## config.mk

```make
export PLATFORM = ihp-sg13g2
export DESIGN_NAME = rfile_mp
export DESIGN_NICKNAME = d
export VERILOG_FILES = /design/src/rtl/rfile_pkg.sv /design/src/rtl/rfile_scoreboard.sv /design/src/rtl/rfile_mp.sv
export SDC_FILE = /design/constraint.sdc
export NUM_CORES = 2
export LEC_CHECK = 0
export BUFFER_PORTS_ARGS = -buffer_cell sg13g2_buf_4
export CAP_MARGIN = 40
export CORE_MARGIN = 25
export CORE_UTILIZATION = 40
export CTS_BUF_LIST = sg13g2_buf_8 sg13g2_buf_16
export DETAILED_ROUTE_END_ITERATION = 8
export GPL_TIMING_DRIVEN = 0
export SYNTH_ARGS = -nofsm -noshare
export SYNTH_HDL_FRONTEND = slang
export SYNTH_SLANG_ARGS = --single-unit
```

## constraint.sdc

```tcl
create_clock -name CLK -period 53.8 [get_ports CLK]
set_clock_uncertainty 0.15 [all_clocks]
set_input_delay 8.07 -clock CLK [delete_from_list [all_inputs] [get_ports CLK]]
set_output_delay 8.07 -clock CLK [all_outputs]
set_load 0.03 [all_outputs]
```

## src/rtl/rfile_pkg.sv

```systemverilog
// Shared constants and helpers for the multi-port register file.
package rfile_pkg;

    localparam int unsigned AW_DEF   = 5;
    localparam int unsigned DW_DEF   = 32;
    localparam int unsigned NR_DEF   = 2;
    localparam int unsigned NW_DEF   = 2;
    localparam int unsigned REG_ZERO = 0;

    // Low bit index of port 'port' inside a flattened bus of 'width'-bit lanes.
    function automatic int unsigned slice_lo(input int unsigned port, input int unsigned width);
        return port * width;
    endfunction

endpackage

```

## src/rtl/rfile_scoreboard.sv

```systemverilog
// Busy scoreboard: per-register pending-writeback bits and a registered busy count.
module rfile_scoreboard
    import rfile_pkg::*;
#(
    parameter int unsigned AW = AW_DEF
) (
    input  logic              CLK,
    input  logic              RST,
    input  logic [2**AW-1:0]  clr,
    input  logic              rsv,
    input  logic [AW-1:0]     a_rsv,
    output logic [2**AW-1:0]  busy,
    output logic [AW:0]       nbusy
);

    localparam int unsigned NREG = 2**AW;
    localparam int unsigned CW   = AW + 1;

    logic [NREG-1:0] busy_nxt;

    function automatic logic [CW-1:0] popcount(input logic [NREG-1:0] v);
        logic [CW-1:0] n;
        n = '0;
        for (int unsigned k = 0; k < NREG; k++) begin
            n = n + CW'(v[k]);
        end
        return n;
    endfunction

    // Writeback clears first, then a reserve on the same edge overrides the clear.
    always_comb begin
        busy_nxt = busy & ~clr;
        if (rsv && (a_rsv != AW'(REG_ZERO))) begin
            busy_nxt[a_rsv] = 1'b1;
        end
        busy_nxt[REG_ZERO] = 1'b0;
    end

    always_ff @(posedge CLK or posedge RST) begin
        if (RST) begin
            busy  <= '0;
            nbusy <= '0;
        end else begin
            busy  <= busy_nxt;
            nbusy <= popcount(busy_nxt);
        end
    end

endmodule

```

## src/rtl/rfile_mp.sv

```systemverilog
// Multi-port register file with busy scoreboard; r0 is hardwired to zero.
// Define RFILE_BYPASS_EN to forward same-cycle writes to the read ports.
module rfile_mp
    import rfile_pkg::*;
#(
    parameter int unsigned AW = AW_DEF,
    parameter int unsigned DW = DW_DEF,
    parameter int unsigned NR = NR_DEF,
    parameter int unsigned NW = NW_DEF
) (
    input  logic               CLK,
    input  logic               RST,
    input  logic [NR*AW-1:0]   A_R,
    output logic [NR*DW-1:0]   RD,
    output logic [NR-1:0]      BUSY,
    input  logic [NW-1:0]      WE,
    input  logic [NW*AW-1:0]   A_W,
    input  logic [NW*DW-1:0]   WD,
    input  logic               RSV,
    input  logic [AW-1:0]      A_RSV,
    output logic [AW:0]        NBUSY
);

    localparam int unsigned NREG = 2**AW;

    logic [DW-1:0]   regs [NREG];
    logic [NREG-1:0] clr;
    logic [NREG-1:0] busy;
    logic [AW-1:0]   ra;
    logic [AW-1:0]   wa;

    // One-hot busy clears from every accepted write.
    always_comb begin
        clr = '0;
        wa  = '0;
        for (int unsigned j = 0; j < NW; j++) begin
            wa = A_W[slice_lo(j, AW) +: AW];
            if (WE[j] && (wa != AW'(REG_ZERO))) begin
                clr[wa] = 1'b1;
            end
        end
    end

    // Storage; later write ports override earlier ones on address conflict.
    always_ff @(posedge CLK or posedge RST) begin
        if (RST) begin
            for (int unsigned k = 0; k < NREG; k++) begin
                regs[k] <= '0;
            end
        end else begin
            for (int unsigned j = 0; j < NW; j++) begin
                if (WE[j] && (A_W[slice_lo(j, AW) +: AW] != AW'(REG_ZERO))) begin
                    regs[A_W[slice_lo(j, AW) +: AW]] <= WD[slice_lo(j, DW) +: DW];
                end
            end
        end
    end

    rfile_scoreboard #(
        .AW (AW)
    ) u_scoreboard (
        .CLK   (CLK),
        .RST   (RST),
        .clr   (clr),
        .rsv   (RSV),
        .a_rsv (A_RSV),
        .busy  (busy),
        .nbusy (NBUSY)
    );

    // Combinational read ports.
    always_comb begin
        RD   = '0;
        BUSY = '0;
        ra   = '0;
        for (int unsigned i = 0; i < NR; i++) begin
            ra = A_R[slice_lo(i, AW) +: AW];
            if (ra != AW'(REG_ZERO)) begin
                RD[slice_lo(i, DW) +: DW] = regs[ra];
                BUSY[i]                   = busy[ra];
`ifdef RFILE_BYPASS_EN
                for (int unsigned j = 0; j < NW; j++) begin
                    if (WE[j] && (A_W[slice_lo(j, AW) +: AW] == ra)) begin
                        RD[slice_lo(i, DW) +: DW] = WD[slice_lo(j, DW) +: DW];
                        BUSY[i]                   = 1'b0;
                    end
                end
`endif
            end
        end
    end

endmodule

```

# ---- After elaboration in Yosys (flattened, before gate mapping)
# Index checks and enable logic that the tools add are counted.
dict set report classes {
  add_sub_neg 30
  mul 0
  n_div 0
  n_lt_le_gt_ge 14
  eq_ne 0
  shift 0
  muxes 31
  bitwise 8
  n_reduce_logical 13
}
# operator n
set op_table {}
lappend op_table {{$bwmux W1024} 2}
lappend op_table {{$mux W1024} 2}
lappend op_table {{$mux W32} 11}
lappend op_table {{$bmux W32 S5} 2}
lappend op_table {{$demux W32 S5} 2}
lappend op_table {{$add A6 B1 Y6} 29}
lappend op_table {{$or A32 B32 Y32} 2}
lappend op_table {{$and A32 B32 Y32} 1}
lappend op_table {{$not A32 Y32} 1}
lappend op_table {{$lt A5 B6 Y1 const B} 5}
lappend op_table {{$reduce_bool A5 Y1} 5}
lappend op_table {{$ge A6 B6 Y1 const B} 4}
lappend op_table {{$not A5 Y6} 4}
lappend op_table {{$demux W1 S5} 3}
lappend op_table {{$ge A5 B1 Y1 const B} 3}
lappend op_table {{$lt A6 B1 Y1 const B} 2}
lappend op_table {{$bmux W1 S5} 2}
lappend op_table {{$logic_and A1 B1 Y1} 8}
lappend op_table {{$mux W1} 7}
lappend op_table {{$add A1 B1 Y2} 1}
dict set report totals {
  regBits 1061
  latch_bits 0
  ram_bits 0
  mem_bits_ro 0
  in_bits 94
  out_inout_bits 72
  word_cells 130
  mem_count 0
}

# ---- Depth between registers and ports, before layout
dict set report depth {
  ltp_word 41
  mapped_depth 25
  depth_no_buf 18
}

# ---- Hierarchy
# Synthesis repeated with hierarchy kept, for this count alone.
dict set report hier_totals {
  hier_cells 7615
  area_unflattened_um2 132393.7
}
# mod instances cells_per_inst area_each_um2 seq_area_each_um2
set by_module_without_submodules {}
lappend by_module_without_submodules {rfile_mp 1 7187 126671.6 48596.9}
lappend by_module_without_submodules {rfile_scoreboard 1 428 5722.2 1763.6}

# ---- Worst setup path after synthesis
# No wires, ideal clock.
dict set report synth_path {
  path_kind {input to output}
  startpoint {input A_R[1]}
  endpoint {output RD[10]}
  arrival_time_ps 9574
  t_required_ps 45580
  setup_slack_ps 36006
  stages 6
  n_path_buf 4
  path_cell_list {buf_1 > buf_1 > buf_1 > buf_1 > mux4_1 > mux2_1}
}
dict set report synth_via {
  elab_chain_len 5
  word_cells_on_any_way 6
  cone_classes {4 x mux; 1 x bitwise; 1 x reduce/logical}
}
# item line
set synth_rtl {}
lappend synth_rtl {{start: declaration} rfile_mp.sv:13} ;# input logic [NR*AW-1:0] A_R,
lappend synth_rtl {{$not A5 Y6 (implied by the code)} rfile_mp.sv:79} ;# RD[slice_lo(i, DW) +: DW] = regs[ra];
lappend synth_rtl {{$bmux W32 S5} rfile_mp.sv:79}
lappend synth_rtl {{$mux W32 (implied by the code) (2 in a row)} rfile_mp.sv:79}
lappend synth_rtl {{$mux W32 *} rfile_mp.sv:78} ;# if (ra != AW'(REG_ZERO)) begin
lappend synth_rtl {{end: declaration} rfile_mp.sv:14} ;# output logic [NR*DW-1:0] RD,
# Mark *: on every way between the ends. The rest lies on a longest branch, timed or not. The select of a mux whose other input is x is not followed.

# ---- Final worst setup path
dict set report layout_path {
  startpoint {input A_R[1]}
  endpoint {output RD[12]}
}
# Same word-level chain as after synthesis.

==> out/qor.yml <==
final_nets: 7649
hp-start: "regs[796]$_DFFE_PP0P_"
cts_root_buf: "buf_16"
synth_fp_nets: 6494
core-area_um2: 307000
ys_ff_latch: 1028
placed_area_um2: 132000
cts.clk_slew.worst_paths_ns: 0.02
reg2reg_depth: 21
grt_pass1_vias: 61700
cts_resized: 0
rrSetupSlack_ns: 50.63
wl_per_cell_um: 73.5
fp.dieW_um: 606
final_area_um2: 140000
grt-busiest-layer: "Metal2"
drv_fanout: 2
start_kind: "input port"
min_path_type: "reg2reg"
syn_to_final_growth_pct: 13.4
vias_per_cell: 9.00
leakage_nw: 11400
postRouteAntennaNets: 0
clockBufferDepth: 4
max_freq_mhz: 48.0
io_pins: 166
max-slew-margin-rel_pct: 60.7
grt_first_pass_wirelength_um: 708000
synth_area_leaders: "dfrbpq_1 41%, mux4_1 18%, mux2_1 15%, a21oi_1 6.5%, buf_1 4.8%"
clkLatencyLatePin_ns: 0.43
power_per_cell_area_nw_per_um2: 20.6
crit_required_ns: 45.58
rr_startpoint: "u_scoreboard.busy[7]$_DFF_PP0_"
syn_area_per_cell_um2: 19.3
wirelength_um: 556000
io_buffers: 73
tap_cells: 0
setup_viol: 0
cap_violations: 0
fin_crit_sh_pct: 38.7
grt_util_metal4_pct: 7.60
postCtsHoldBufs: 0
crit_fanout: 8
ys_seq_area_share_pct: 40.7
synth_top_area_cell: "dfrbpq_1"
initial_utilization_pct: 40.4
r2r_end: "u_scoreboard.nbusy[3]$_DFF_PP0_"
vias: 68100
tightest_slew_ns: 0.987
antenna_found_initial: 20
violations: "fanout limit"
layout_setup_ws_ns: 32.98
pre_cts_slack_ns: 33.21
numCtsBuffers: 178
gr-usage-metal2_pct: 35.4
dieArea_um2: 368000
layout-drive-gt1-share_pct: 5.81
dr.pass1.iters: 9
ys_types: 43
final_cells: 7570
cts.sinks: 1028
tns_ns: 0
netlist_area_um2: 124000
cts_setup_buffers: 0
synth.yosys.warnings: 1
dpl.hpwl_um: 455000
drc: 0
critPathLaunch: "A_R[1]"
rows: 146
ir_drop_mv: 0.852
utilization_pct: 45.8
endpoint_kind: "output pin"
cts_max_level: 5
drt_iter0_markers: 10500
maxSlewViolCount: 0
min_period_ns: 20.82
grt_usage_pct: 18.7
cts_tree: "done"
cp-endpoint: "RD[12]"
crit_type: "in2out"
post-place-cells: 7374
grt-ovfl-total: 0
rsz0062_at_grt: "no"
syn_inst: 6400
grtUsagemetal3_pct: 29.8
grt_max_degree: 17
status: "complete, but fails checks"
hold_violations: 0
dieHeight_um: 606
place.gp.congestion: 0.633
synth_top_area_share_pct: 40.7
worstPathArrival_ns: 12.60
power breakdown:
group          internal (mW)  total, mW  switching, mW
Combinational          0.364      0.710          0.345
Sequential              1.30       1.41          0.113
Clock                  0.485      0.764          0.269
Total                   2.15       2.89          0.727
critical path: stages:
cell    delay (ns)
buf_4         0.08
buf_1         0.18
buf_1         0.38
buf_1         0.37
buf_1         0.57
buf_1         0.34
buf_1         0.64
buf_1         0.42
buf_1         0.57
mux4_1        0.32
mux4_1        0.23
mux2_1        0.24
buf_4         0.14
layout by cell type, fill, tap and decap left out, drive strengths merged:
| cell type | Yosys | final |
|---|---|---|
| nand2b | 28 | 28 |
| dfrbpq | 1028 | 1028 |
| o21ai | 269 | 269 |
| mux4 | 580 | 580 |
| nand3 | 57 | 57 |
| nand2 | 309 | 309 |
| and4 | 7 | 7 |
| tielo | 1 | 1 |
| a21o | 8 | 8 |
| or4 | 3 | 3 |
| or2 | 13 | 13 |
| or3 | 5 | 5 |
| and3 | 12 | 12 |
| nor3 | 19 | 19 |
| xor2 | 13 | 13 |
| xnor2 | 29 | 29 |
| a21oi | 890 | 890 |
| nor4 | 9 | 9 |
| antennanp | 0 | 14 |
| buf | 923 | 2077 |
| a22oi | 94 | 94 |
| nor2 | 377 | 377 |
| inv | 90 | 92 |
| nand4 | 14 | 14 |
| mux2 | 1046 | 1046 |
| and2 | 378 | 378 |
| nand3b | 3 | 3 |
| nor2b | 185 | 185 |
| a221oi | 10 | 10 |
registers in the layout (all words and copies together), names as in the netlist:
register,cells
u_scoreboard.nbusy,5
regs,992
u_scoreboard.busy,31
final cells by class:
| type | instances | area [um2] |
|---|---|---|
| repair buffers | 975 | 8360 |
| tie cells | 1 | 7.26 |
| fillers | 17400 | 166000 |
| clock buffers | 179 | 8120 |
| diodes | 14 | 76.2 |
| inverters | 90 | 495 |
| flip-flops and latches | 1028 | 50400 |
| clock inverters | 2 | 14.5 |
| multi-input cells | 4358 | 65400 |
| plain buffers | 923 | 7540 |
Yosys cell counts, drive strengths merged:
master,instances
nor4,9
nor3,19
mux4,580
buf,923
and4,7
a21oi,890
o21ai,269
inv,90
xnor2,29
nor2b,185
or2,13
and2,378
nand2b,28
a21o,8
nand4,14
nand3b,3
nand3,57
tielo,1
a221oi,10
nand2,309
and3,12
xor2,13
a22oi,94
or3,5
dfrbpq,1028
or4,3
mux2,1046
nor2,377
per-stage QoR:
stage          hold WS [ns]  power [mW]
6_report              0.196        2.89
4_1_cts               0.193        2.83
5_1_grt               0.209        2.93
2_1_floorplan         0.167        1.94
3_3_place_gp          0.180        2.17
3_5_place_dp          0.186        2.09
metal layers:
metal	routed length, um	part of all wire, %
Metal3	238000	43
Metal5	31500	5.7
Metal2	189000	34
Metal4	98100	18
logic make-up (layout without fill, tap and decap cells):
kind of cell | after synthesis | in the layout | synth area share (%)
XOR/XNOR | 42 | 42 | 0.492
other | 1 | 15 | 0.00586
flip-flops | 1028 | 1028 | 40.7
AND/OR/NAND/NOR | 1419 | 1419 | 9.63
buffers and inverters | 1013 | 2169 | 6.49
multiplexers | 1626 | 1626 | 33.2
AO/OA/AOI/OAI | 1271 | 1271 | 9.53
how the worst min path moves through the flow:
stage / cells after the start / to / slack (ns)
6_report: 2 / regs[796]$_DFFE_PP0P_ / 0.20
5_1_grt: 2 / regs[750]$_DFFE_PP0P_ / 0.21
4_1_cts: 2 / regs[893]$_DFFE_PP0P_ / 0.19
3_5_place_dp: 2 / regs[893]$_DFFE_PP0P_ / 0.19
3_3_place_gp: 2 / regs[768]$_DFFE_PP0P_ / 0.18
2_1_floorplan: 2 / regs[610]$_DFFE_PP0P_ / 0.17
No activity file was read; power rests on OpenSTA's default activity.
